`src/rtl/ama_riscv_imem_loader.sv`:
```
// ama_riscv_imem_loader
// Writer side of the instruction memory. It takes a framed byte stream from
// the UART RX path, builds little-endian 32-bit words from it and writes them
// through the IMEM write port. Programs can then be loaded at runtime.
//
// Frame: A0 A1 | C0 C1 | 4*N data bytes (LSB first per word) | S
//   start address = {A1,A0}[ADDR_W-1:0], word count N = {C1,C0},
//   S = sum of the data bytes, modulo 256.
//
// Ports
//   clk, rst      clock, asynchronous active-high reset
//   rx_data       incoming byte
//   rx_valid      rx_data is valid
//   rx_ready      loader accepts a byte (registered, 0 in reset and in RESP)
//   wea           IMEM write enable, one-cycle pulse
//   addra         IMEM word address
//   dina          IMEM write data
//   load_active   frame in progress (top level holds the core in reset)
//   load_done     one-cycle pulse: frame complete, checksum matched
//   load_err      one-cycle pulse: frame aborted
//   err_code      00 none, 01 range, 10 checksum, 11 timeout; holds until next A0
//   dbg_state     current FSM state (debug visibility only)
//
// Handshake: a byte transfers on a rising clk edge where rx_valid && rx_ready
// are both high. The sender keeps rx_data stable while rx_valid is high and
// may not withdraw a byte before it is accepted; rx_ready does not depend on
// rx_valid in the same cycle.
module ama_riscv_imem_loader #(
  parameter int ADDR_W         = 14,
  parameter int TIMEOUT_CYCLES = 1000000
) (
  input  logic              clk,
  input  logic              rst,
  input  logic [7:0]        rx_data,
  input  logic              rx_valid,
  output logic              rx_ready,
  output logic              wea,
  output logic [ADDR_W-1:0] addra,
  output logic [31:0]       dina,
  output logic              load_active,
  output logic              load_done,
  output logic              load_err,
  output logic [1:0]        err_code,
  output logic [2:0]        dbg_state
);

  typedef enum logic [2:0] {
    IDLE = 3'd0,
    HDR  = 3'd1,
    DATA = 3'd2,
    CSUM = 3'd3,
    RESP = 3'd4
  } state_t;

  localparam int          DEPTH   = 2**ADDR_W;
  localparam logic [16:0] DEPTH_X = 17'(DEPTH);
  localparam int          TW      = (TIMEOUT_CYCLES > 1) ? $clog2(TIMEOUT_CYCLES + 1) : 1;
  localparam logic [TW-1:0] T_LAST = TW'((TIMEOUT_CYCLES > 0) ? TIMEOUT_CYCLES - 1 : 0);

  state_t            state;
  state_t            next_state;
  logic [7:0]        a0;
  logic [ADDR_W-1:0] start_addr;
  logic [7:0]        cnt_lo;
  logic [15:0]       words_left;
  logic [ADDR_W-1:0] addr;
  logic [1:0]        bidx;
  logic [23:0]       asm_word;
  logic [7:0]        csum;
  logic [TW-1:0]     tcnt;

  logic              accept;
  logic [15:0]       n_full;
  logic [16:0]       end_sum;
  logic              range_bad;
  logic              timed_out;
  logic              resp_ok;
  logic [1:0]        resp_code;

  assign accept  = rx_valid && rx_ready;
  assign n_full  = {rx_data, cnt_lo};
  // 17-bit sum so that start + N == DEPTH is representable and legal.
  assign end_sum   = 17'(start_addr) + {1'b0, n_full};
  assign range_bad = (end_sum > DEPTH_X) || ({1'b0, n_full} > DEPTH_X);
  // tcnt counts idle cycles already seen; this cycle is the TIMEOUT_CYCLES-th.
  assign timed_out = (TIMEOUT_CYCLES != 0) && !accept && (tcnt == T_LAST);
  assign dbg_state = state;

  always_comb begin
    next_state = state;
    resp_ok    = 1'b0;
    resp_code  = 2'b00;
    case (state)
      IDLE: begin
        if (accept) next_state = HDR;
      end
      HDR: begin
        if (timed_out) begin
          next_state = RESP;
          resp_code  = 2'b11;
        end else if (accept && bidx == 2'd2) begin
          if (range_bad) begin
            next_state = RESP;
            resp_code  = 2'b01;
          end else if (n_full == 16'd0) begin
            next_state = CSUM;
          end else begin
            next_state = DATA;
          end
        end
      end
      DATA: begin
        if (timed_out) begin
          next_state = RESP;
          resp_code  = 2'b11;
        end else if (accept && bidx == 2'd3 && words_left == 16'd1) begin
          next_state = CSUM;
        end
      end
      CSUM: begin
        if (timed_out) begin
          next_state = RESP;
          resp_code  = 2'b11;
        end else if (accept) begin
          next_state = RESP;
          if (rx_data == csum) resp_ok = 1'b1;
          else resp_code = 2'b10;
        end
      end
      RESP: begin
        next_state = IDLE;
      end
      default: begin
        next_state = IDLE;
      end
    endcase
  end

  always_ff @(posedge clk or posedge rst) begin
    if (rst) state <= IDLE;
    else     state <= next_state;
  end

  always_ff @(posedge clk or posedge rst) begin
    if (rst) begin
      rx_ready    <= 1'b0;
      wea         <= 1'b0;
      addra       <= '0;
      dina        <= '0;
      load_active <= 1'b0;
      load_done   <= 1'b0;
      load_err    <= 1'b0;
      err_code    <= 2'b00;
      a0          <= '0;
      start_addr  <= '0;
      cnt_lo      <= '0;
      words_left  <= '0;
      addr        <= '0;
      bidx        <= '0;
      asm_word    <= '0;
      csum        <= '0;
      tcnt        <= '0;
    end else begin
      wea         <= 1'b0;
      load_done   <= 1'b0;
      load_err    <= 1'b0;
      // Registered so that RESP drops ready and active in its own cycle.
      rx_ready    <= (next_state != RESP);
      load_active <= (next_state == HDR) || (next_state == DATA) || (next_state == CSUM);

      if ((state == HDR || state == DATA || state == CSUM) && !accept)
        tcnt <= tcnt + TW'(1);
      else
        tcnt <= '0;

      case (state)
        IDLE: begin
          if (accept) begin
            a0       <= rx_data;
            err_code <= 2'b00;
            bidx     <= 2'd0;
            csum     <= 8'd0;
          end
        end
        HDR: begin
          if (accept) begin
            case (bidx)
              2'd0:    start_addr <= ADDR_W'({rx_data, a0});
              2'd1:    cnt_lo     <= rx_data;
              default: begin
                words_left <= n_full;
                addr       <= start_addr;
              end
            endcase
            bidx <= (bidx == 2'd2) ? 2'd0 : bidx + 2'd1;
          end
        end
        DATA: begin
          if (accept) begin
            asm_word <= {rx_data, asm_word[23:8]};
            csum     <= csum + rx_data;
            bidx     <= bidx + 2'd1;
            if (bidx == 2'd3) begin
              wea        <= 1'b1;
              addra      <= addr;
              dina       <= {rx_data, asm_word};
              // Wraps only after the final word of an end-of-memory frame,
              // where it is never used again.
              addr       <= addr + ADDR_W'(1);
              words_left <= words_left - 16'd1;
            end
          end
        end
        default: begin
        end
      endcase

      if (next_state == RESP) begin
        load_done <= resp_ok;
        load_err  <= !resp_ok;
        if (!resp_ok) err_code <= resp_code;
      end
    end
  end

endmodule

```
`config.mk`:
```
export PLATFORM = ihp-sg13g2
export DESIGN_NAME = ama_riscv_imem_loader
export DESIGN_NICKNAME = d
export VERILOG_FILES = /design/src/rtl/ama_riscv_imem_loader.sv
export SDC_FILE = /design/constraint.sdc
export NUM_CORES = 1
export LEC_CHECK = 0
export ABC_AREA = 1
export BUFFER_PORTS_ARGS = -buffer_cell sg13g2_buf_4
export CAP_MARGIN = 20
export CORE_MARGIN = 25
export CORE_UTILIZATION = 51
export CTS_CLUSTER_SIZE = 6
export DETAILED_ROUTE_END_ITERATION = 12
export PLACE_DENSITY = 0.73
export SLEW_MARGIN = 20
export SYNTH_ARGS = -nofsm -noshare
export SYNTH_HDL_FRONTEND = slang
export SYNTH_SLANG_ARGS = --single-unit
export TNS_END_PERCENT = 30
```
`constraint.sdc`:
```
create_clock -name clk -period 4.4 [get_ports clk]
set_input_delay 0.22 -clock clk [delete_from_list [all_inputs] [get_ports clk]]
set_output_delay 0.22 -clock clk [all_outputs]
set_load 0.005 [all_outputs]
```
==> flow_metrics.env, run 1 <==
export IMPL_r2r_start="dbg_state[1]"
export IMPL_required_ns=4.65
export IMPL_grt_usage=0.0755
export IMPL_firstDrtPassIters=4
export IMPL_leakagePower_uw=0.782
export IMPL_cts_tree="built"
export IMPL_synthCells=986
export IMPL_metal4WireLength_mm=1.04
export IMPL_initial_core_util=0.527
export IMPL_cp_num_buf_inv=7
export IMPL_drv_fanout=1
export IMPL_placed_area_um2=16100
export IMPL_max_stage_delay_ns=0.32
export IMPL_clock_skew_ns=0.0105
export IMPL_clock_latency_ns=0.37
export IMPL_port_buffers=66
export IMPL_via_per_inst=5.89
export IMPL_finalHoldViolCount=0
export IMPL_syn_area_um2=15000
export IMPL_metal3_length_mm=12.0
export IMPL_crit_slowest_cell="nor2_1"
export IMPL_holdPathStages=3
export IMPL_ant_nets=0
export IMPL_drtIter0Drc=278
export IMPL_cp_cell_sequence="inv_1 -> nor3_1 -> inv_1 -> nor2_1 -> inv_1 -> nor2_1 -> buf_1 -> buf_1 -> buf_1 -> buf_1 -> nor2_1 -> a21oi_1"
export IMPL_max_slew_margin=0.850
export IMPL_fp_coreArea_um2=28400
export IMPL_gp_congestion=0.517
export IMPL_die_w_um=221
export IMPL_cts_resized=0
export IMPL_violations="max-fanout violations"
export IMPL_min_path_type="input port to flip-flop"
export IMPL_nWellTaps=0
export IMPL_clk_pin_slew_worst_paths_ns=0.03
export IMPL_cts_setup_buffers=0
export IMPL_first_global_vias=6895
export IMPL_ir_drop_mv=15.3
export IMPL_cts_sinks=170
export IMPL_synth_distinct_cells=29
export IMPL_crit_family="buffers and inverters"
export IMPL_antenna_found_initial=0
export IMPL_fin_crit_ns=2.45
export IMPL_worstPathMaxFanout=8
export IMPL_pre_cts_ws_ns=1.97
export IMPL_slew_violations=0
export IMPL_synth_avg_cell_area_um2=15.2
export IMPL_cts_hold_buf=0
export IMPL_design_area_um2=17700
export IMPL_dieHeight_um=221
export IMPL_rsz0062_at_grt="no"
export IMPL_tns_ns=0
export IMPL_rows=44
export IMPL_min_period_over_period=0.556
export IMPL_io_pins=67
export IMPL_ys_seq_area_frac=0.556
export IMPL_cap_viol_max_count=0
export IMPL_final_common_cell="dfrbpq_1"
export IMPL_worst_slack_ns=1.95
export IMPL_fin_nets=1143
export IMPL_drc=0
export IMPL_hp_start="rx_data[3]"
export IMPL_reg2reg_depth=12
export IMPL_timing_critical_path_mode_cell="buf_1"
export IMPL_synth_nets=997
export IMPL_hpwl_mm=20.1
export IMPL_routedWlPerCell_um=23.6
export IMPL_grt_overflow=0
export IMPL_syn_to_final_growth_pct=18.1
export IMPL_status="finished with violations"
export IMPL_numCtsBuffers=49
export IMPL_reg2reg_to="addra[10]"
export IMPL_cp_end_kind="flip-flop"
export IMPL_synth_seq_cells=170
export IMPL_dieArea_um2=49000
export IMPL_reg2reg_slack_ns=1.95
export IMPL_cts_root_buffer="buf_8"
export IMPL_routed_wl_mm=26.9
export IMPL_fmax_mhz=409
export IMPL_yosysWarningCount=1
export IMPL_arrival_ns=2.70
export IMPL_htree_levels=5
export IMPL_drt_metal2_wl_mm=13.7
export IMPL_n_antenna_cell=0
export IMPL_drive_above_1_share=0.126
export IMPL_startpoint_type="flip-flop"
export IMPL_crit_type="flip-flop to flip-flop"
export IMPL_clock_path_buffers=3
export IMPL_grt_pass1_wl_mm=43.2
export IMPL_grt_max_degree=17
export IMPL_worst_pin_slew_ns=0.377
export IMPL_min_to="asm_word[19]"
export IMPL_final_cell_mix="dfrbpq_1 (170), nor2_1 (149), inv_1 (147)"
export IMPL_final_setup_viol_count=0
export IMPL_vias=6709
export IMPL_power_density_nw_per_um2=317
-- Yosys cell counts --
| library cell | number | area (um2) |
|---|---|---|
| a22oi_1 | 16 | 174 |
| nor2_1 | 149 | 1080 |
| nand2_2 | 15 | 163 |
| xor2_1 | 6 | 87.1 |
| buf_1 | 41 | 298 |
| a21oi_1 | 101 | 916 |
| nor2_2 | 3 | 32.7 |
| o21ai_1 | 83 | 753 |
| or4_1 | 1 | 14.5 |
| nand3_1 | 19 | 172 |
| and2_1 | 2 | 18.1 |
| nand3b_1 | 4 | 50.8 |
| nor3_2 | 1 | 16.3 |
| nor2b_1 | 9 | 81.6 |
| nor3_1 | 29 | 263 |
| mux2_1 | 10 | 181 |
| buf_8 | 1 | 23.6 |
| nor2b_2 | 4 | 50.8 |
| xnor2_1 | 8 | 116 |
| nor4_1 | 8 | 87.1 |
| inv_4 | 5 | 54.4 |
| nand4_1 | 6 | 65.3 |
| buf_2 | 2 | 18.1 |
| a21o_1 | 5 | 63.5 |
| nand2b_1 | 10 | 90.7 |
| nand2_1 | 140 | 1020 |
| dfrbpq_1 | 170 | 8330 |
| inv_2 | 1 | 7.26 |
| inv_1 | 137 | 746 |
-- power by group --
group / internal, uW / switching, uW
logic: 460 / 622
registers: 2720 / 213
clock network: 1080 / 503
total: 4270 / 1340
-- worst reg2reg max path: cells and delay by family, from the launching register on --
| kind | cells | stage delay, ns |
|---|---|---|
| buffers and inverters | 7 | 1.16 |
| AND/OR/NAND/NOR | 4 | 0.89 |
| flip-flops | 1 | 0.22 |
| AO/OA/AOI/OAI | 1 | 0.06 |
-- per-stage QoR --
step	std cells	total power [uW]	hold slack (ns)	util
3_3_place_gp	1081	3990	0.270	0.567
2_1_floorplan	986	3650	0.258	-
4_1_cts	1140	5630	0.0242	0.622
3_5_place_dp	1081	4020	0.275	0.567
6_report	1140	5600	0.0438	0.622
5_1_grt	1140	5870	0.0206	0.622
-- sequential cells by signal, indices dropped and copies added (netlist names), 14 cells and up --
register / count
dina: 32
words_left: 16
start_addr: 14
tcnt: 20
asm_word: 24
addr: 14
addra: 14
-- layout make-up --
type / instances / area (um2)
Inverter: 143 / 807
Clock inverter: 10 / 54.4
Clock buffer: 49 / 1500
Fill cell: 1474 / 10700
Sequential cell: 170 / 8330
Timing Repair Buffer: 139 / 1490
Multi-Input combinational cell: 629 / 5500
-- metal layers --
metal   up-vias  share of wire  GRT usage
Metal1     3605              -          -
Metal2     2982           0.51      0.184
Metal3      114           0.45      0.124
Metal4        8          0.039          0
Metal5        -         0.0051          0
-- cells by family after synthesis --
logic type / synth area share
DFF: 0.556
xor gates and xnor gates: 0.0136
buffers and inverters: 0.0766
muxes: 0.0121
AOI/OAI and AO/OA: 0.127
and+or+nand+nor: 0.214
-- how the worst max path moves through the flow --
stage	start	endpoint	cells after the start
after floorplan	rst	a0[0]	1
after global placement	dbg_state[1]	addra[8]	12
after detailed placement	dbg_state[1]	addra[10]	12
after CTS	dbg_state[1]	addra[10]	12
after global routing	dbg_state[1]	addra[10]	12
final	dbg_state[1]	addra[10]	12
Note: power is estimated with default switching activity, not from simulation.
==> inputs of run 2 (changes only) <==
==> constraint.sdc (replaced) <==
create_clock -name clk -period 2.4 [get_ports clk]
set_input_delay 0.12 -clock clk [delete_from_list [all_inputs] [get_ports clk]]
set_output_delay 0.12 -clock clk [all_outputs]
set_load 0.005 [all_outputs]
==> flow_metrics.env, run 2 (synthesized netlist as in run 1, its figures left out) <==
export IMPL_cts_hold_buf=7
export IMPL_routedWlPerCell_um=24.0
export IMPL_cts_resized=0
export IMPL_reg2reg_depth=11
export IMPL_placed_cells=1083
export IMPL_ant_nets=0
export IMPL_numCtsBuffers=49
export IMPL_cp_end_kind="flip-flop"
export IMPL_via_per_inst=5.97
export IMPL_initial_core_util=0.527
export IMPL_max_slew_margin=0.829
export IMPL_firstDrtPassIters=5
export IMPL_crit_family="buffers and inverters"
export IMPL_top_regs="dina x32, asm_word x24, tcnt x20"
export IMPL_grt_overflow=0
export IMPL_largest_register_ffs=32
export IMPL_dieHeight_um=221
export IMPL_htree_levels=5
export IMPL_r2r_start="dbg_state[1]"
export IMPL_worstPathMaxFanout=8
export IMPL_status="finished with violations"
export IMPL_rsz0062_at_grt="no"
export IMPL_fin_nets=1152
export IMPL_die_w_um=221
export IMPL_reg2reg_slack_ns=0.46
export IMPL_min_period_over_period=0.808
export IMPL_clock_latency_ns=0.38
export IMPL_combPwrFrac=0.195
export IMPL_cts_sinks=170
export IMPL_dieArea_um2=49000
export IMPL_port_buffers=66
export IMPL_cap_viol_max_count=0
export IMPL_final_common_cell="dfrbpq_1"
export IMPL_grt_usage=0.0769
export IMPL_leakagePower_uw=0.784
export IMPL_slew_violations=0
export IMPL_cts_root_buffer="buf_8"
export IMPL_fp_coreArea_um2=28400
export IMPL_final_cell_mix="dfrbpq_1 (170), nor2_1 (149), inv_1 (146)"
export IMPL_hpwl_mm=20.6
export IMPL_crit_slowest_cell="nor2_1"
export IMPL_cts_tree="built"
export IMPL_io_pins=67
export IMPL_startpoint="dbg_state[1]"
export IMPL_seqPwrFrac=0.522
export IMPL_arrival_ns=2.18
export IMPL_required_ns=2.64
export IMPL_grt_pass1_wl_mm=44.0
export IMPL_first_global_vias=6815
export IMPL_power_density_nw_per_um2=578
export IMPL_crit_type="flip-flop to flip-flop"
export IMPL_gp_congestion=0.510
export IMPL_fin_crit_ns=1.94
export IMPL_antenna_found_initial=0
export IMPL_startpoint_type="flip-flop"
export IMPL_cp_num_buf_inv=6
export IMPL_drv_fanout=1
export IMPL_drc=0
export IMPL_grt_max_degree=17
export IMPL_min_path_type="input port to asynchronous set/reset pin"
export IMPL_drive_above_1_share=0.130
export IMPL_regMostFlops="dina"
export IMPL_fin_cells=1149
export IMPL_ir_drop_mv=10.7
export IMPL_p_switching_uw=2460
export IMPL_final_setup_viol_count=0
export IMPL_clock_skew_ns=0.0189
export IMPL_internal_power_uw=7830
export IMPL_finalHoldViolCount=0
export IMPL_n_antenna_cell=0
export IMPL_violations="max-fanout violations"
export IMPL_clock_path_buffers=3
export IMPL_cts_setup_buffers=0
export IMPL_worst_pin_slew_ns=0.428
export IMPL_max_stage_delay_ns=0.34
export IMPL_routed_wl_mm=27.5
export IMPL_vias=6862
export IMPL_cp_cell_sequence="inv_1 -> nor3_1 -> inv_1 -> nor2_1 -> inv_1 -> nor2_1 -> buf_2 -> buf_2 -> buf_1 -> nor2_1 -> a21oi_1"
export IMPL_fillCellCount=1438
export IMPL_fmax_mhz=516
export IMPL_reg2reg_to="addra[12]"
export IMPL_switching_share=0.239
export IMPL_rows=44
export IMPL_clkPwrFrac=0.283
export IMPL_clk_pin_slew_worst_paths_ns=0.03
export IMPL_tns_ns=0
export IMPL_syn_to_final_growth_pct=19.0
export IMPL_drtIter0Drc=374
export IMPL_nWellTaps=0
[run 2: cell count changes in the layout (fill, tap and decap cells not counted)]
| cell | before | now |
|---|---|---|
| inv_1 | 147 | 146 |
| buf_1 | 73 | 71 |
| dlygate4sd3_1 | 0 | 7 |
| buf_2 | 0 | 4 |
| inv_2 | 1 | 2 |
[run 2: layout make-up]
type                            count  area, um2  area share
Sequential cell                   170       8330       0.467
Inverter                          143        809      0.0454
Multi-Input combinational cell    629       5500       0.308
Clock inverter                     10       54.4     0.00306
Timing Repair Buffer              148       1620      0.0911
Clock buffer                       49       1500      0.0844
[run 2: metrics by stage]
stage | util | power, uW | worst slack (ns) | instance area, um2 | hold WS [ns]
after floorplan | - | 6670 | 0.601 | 15000 | 0.219
after global placement | 0.568 | 7330 | 0.552 | 16100 | 0.276
after detailed placement | 0.568 | 7380 | 0.472 | 16100 | 0.274
after CTS | 0.627 | 10300 | 0.448 | 17800 | 0.00984
after global routing | 0.627 | 10800 | 0.134 | 17800 | 0.00477
final | 0.627 | 10300 | 0.461 | 17800 | 0.0190
[run 2: how the worst max path moves through the flow]
stage             endpoint  cells past startpoint
2_1_floorplan        a0[0]                      1
3_3_place_gp   err_code[0]                     23
3_5_place_dp     addra[12]                     11
4_1_cts          addra[12]                     11
5_1_grt        err_code[0]                     23
6_report         addra[12]                     11
[run 2: layer usage]
metal	wire length [um]	part of all wire	up-vias	GRT usage
Metal1	-	-	3625	-
Metal2	14300	0.52	3094	0.186
Metal3	12500	0.45	143	0.127
Metal4	717	0.026	0	0.000634
Metal5	0	0	-	0
[run 2: power by group through the flow]
stage          combinational, uW  clock, uW  sequential (uW)
2_1_floorplan               1400          0             5270
3_3_place_gp                1940          0             5390
3_5_place_dp                1970          0             5410
4_1_cts                     2010       2950             5380
5_1_grt                     2280       3070             5450
6_report                    2000       2920             5370
==> inputs of run 3 (changes only) <==
==> constraint.sdc (replaced) <==
create_clock -name clk -period 1.9 [get_ports clk]
set_input_delay 0.095 -clock clk [delete_from_list [all_inputs] [get_ports clk]]
set_output_delay 0.095 -clock clk [all_outputs]
set_load 0.005 [all_outputs]
==> flow_metrics.env, run 3 (synthesized netlist as in run 1, its figures left out) <==
export IMPL_nWellTaps=0
export IMPL_final_common_cell="dfrbpq_1"
export IMPL_startpoint_type="flip-flop"
export IMPL_fin_crit_ns=1.78
export IMPL_cts_sinks=170
export IMPL_clock_skew_ns=0.00457
export IMPL_htree_levels=5
export IMPL_startpoint="tcnt[0]"
export IMPL_clock_latency_ns=0.37
export IMPL_rsz0062_at_grt="yes"
export IMPL_finalHoldViolCount=0
export IMPL_reg2reg_depth=26
export IMPL_final_cell_mix="dfrbpq_1 (164), inv_1 (146), nor2_1 (141)"
export IMPL_seqPwrFrac=0.517
export IMPL_first_global_vias=7009
export IMPL_fillCellCount=1424
export IMPL_clock_path_buffers=3
export IMPL_power_uw=13100
export IMPL_slew_violations=0
export IMPL_max_slew_margin=0.871
export IMPL_cts_tree="built"
export IMPL_p_switching_uw=3150
export IMPL_drive_above_1_share=0.157
export IMPL_cp_end_kind="flip-flop"
export IMPL_n_antenna_cell=0
export IMPL_reg2reg_slack_ns=0.12
export IMPL_final_setup_viol_count=0
export IMPL_internal_power_uw=9980
export IMPL_vias=6843
export IMPL_leakagePower_uw=0.766
export IMPL_placed_cells=1095
export IMPL_grt_overflow=0
export IMPL_firstDrtPassIters=5
export IMPL_dieArea_um2=49000
export IMPL_seq_area_um2=8340
export IMPL_drv_fanout=1
export IMPL_placed_area_um2=16300
export IMPL_arrival_ns=2.03
export IMPL_die_w_um=221
export IMPL_multi_input_area_um2=5580
export IMPL_ant_nets=0
export IMPL_fin_cells=1177
export IMPL_cts_root_buffer="buf_8"
export IMPL_grt_max_degree=17
export IMPL_violations="max-fanout violations"
export IMPL_ir_drop_mv=32.4
export IMPL_min_path_type="input port to flip-flop"
export IMPL_port_buffers=66
export IMPL_dieHeight_um=221
export IMPL_crit_type="flip-flop to flip-flop"
export IMPL_fin_nets=1180
export IMPL_design_area_um2=18200
export IMPL_grt_usage=0.0772
export IMPL_cp_endpoint="tcnt[19]"
export IMPL_clk_pin_slew_worst_paths_ns=0.03
export IMPL_cap_viol_max_count=0
export IMPL_regMostFlops="dina"
export IMPL_io_pins=67
export IMPL_routed_wl_mm=27.5
export IMPL_required_ns=2.15
export IMPL_combPwrFrac=0.203
export IMPL_power_density_nw_per_um2=723
export IMPL_fmax_mhz=560
export IMPL_clkPwrFrac=0.280
export IMPL_initial_core_util=0.527
export IMPL_fp_coreArea_um2=28400
export IMPL_switching_share=0.240
export IMPL_reg2reg_to="tcnt[19]"
export IMPL_top_regs="dina x32, asm_word x24, tcnt x20"
export IMPL_min_period_over_period=0.939
export IMPL_hpwl_mm=20.5
export IMPL_grt_pass1_wl_mm=44.4
export IMPL_largest_register_ffs=32
export IMPL_tns_ns=0
export IMPL_drtIter0Drc=395
export IMPL_antenna_found_initial=0
export IMPL_via_per_inst=5.81
export IMPL_routedWlPerCell_um=23.4
export IMPL_rows=44
export IMPL_syn_to_final_growth_pct=21.4
export IMPL_worst_pin_slew_ns=0.323
export IMPL_r2r_start="tcnt[0]"
export IMPL_worstPathMaxFanout=3
export IMPL_drc=0
export IMPL_gp_congestion=0.509
export IMPL_numCtsBuffers=49
export IMPL_status="finished with violations"
==> run 3: cell count changes in the layout (fill, tap and decap cells not counted), moves of 3 or more <==
| cell | delta |
|---|---|
| buf_1 | +20 |
| nand2_1 | -13 |
| nand2_2 | +13 |
| nor2_1 | -8 |
| nor2_2 | +8 |
| dfrbpq_1 | -6 |
| dfrbpq_2 | +6 |
| buf_2 | +3 |
| buf_4 | +3 |
==> run 3: per-layer routing <==
metal | part of all wire | routed length (um) | track usage | vias to the layer above
Metal1 | - | - | - | 3672
Metal2 | 0.53 | 14500 | 0.189 | 3038
Metal3 | 0.45 | 12300 | 0.126 | 131
Metal4 | 0.026 | 707 | 0.000272 | 2
Metal5 | 0.00044 | 12 | 0 | -
==> run 3: worst max-delay path: stages, from the launching register on <==
cell	delay, ns
dfrbpq_2	0.19
nand2_2	0.06
inv_4	0.03
nand2_2	0.05
inv_4	0.03
nand2_2	0.05
inv_4	0.03
nand2_2	0.05
inv_4	0.03
nand2_2	0.06
nor2b_2	0.08
nand2_2	0.07
nor2_2	0.08
nand2_2	0.06
nor2b_2	0.08
nand2_2	0.07
nor2b_2	0.08
nand2_2	0.07
nor2_2	0.07
nand2_2	0.06
nor2b_2	0.07
nand2_2	0.07
inv_4	0.03
nand2_2	0.05
inv_2	0.04
nor2_2	0.03
nor3_2	0.05
==> run 3: what timing repair did <==
item,CTS,global route
endpoints found under the setup margin,0,13
hold buffers,8,0
gates resized for setup,0,29
hold endpoints to repair,12,0
setup buffers,0,15
==> run 3: how the worst min path moves through the flow <==
| stage | start | end | slack, ns | cells past startpoint |
|---|---|---|---|---|
| detailed placement | tcnt[0] | tcnt[0] | 0.27 | 1 |
| CTS | rx_data[7] | csum[7] | 0.04 | 4 |
| finish | rx_data[7] | csum[7] | 0.07 | 4 |
| global placement | tcnt[0] | tcnt[0] | 0.27 | 1 |
| floorplan | rx_data[3] | asm_word[19] | 0.19 | 2 |
| global route | rx_data[7] | csum[7] | 0.08 | 4 |
==> run 3: cell type report <==
class	instances	area share
Multi-Input combinational cell	629	0.307
Timing Repair Buffer	176	0.103
Sequential cell	170	0.459
Inverter	143	0.0445
Clock buffer	49	0.0828
Clock inverter	10	0.00300
==> run 3: through the flow <==
step | setup slack (ns) | util | hold slack (ns)
after floorplan | 0.126 | - | 0.194
after global placement | 0.139 | 0.573 | 0.269
after detailed placement | 0.0718 | 0.573 | 0.271
after CTS | 0.0574 | 0.632 | 0.0366
after global routing | -0.0535 | 0.639 | 0.0773
final | 0.116 | 0.639 | 0.0695
==> run 3: power groups by stage <==
stage          Sequential, uW  Combinational, uW  Clock (uW)
6_report                 6780               2670        3680
5_1_grt                  6870               3040        3860
4_1_cts                  6780               2590        3710
3_5_place_dp             6810               2560           0
3_3_place_gp             6790               2500           0
2_1_floorplan            6660               1760           0
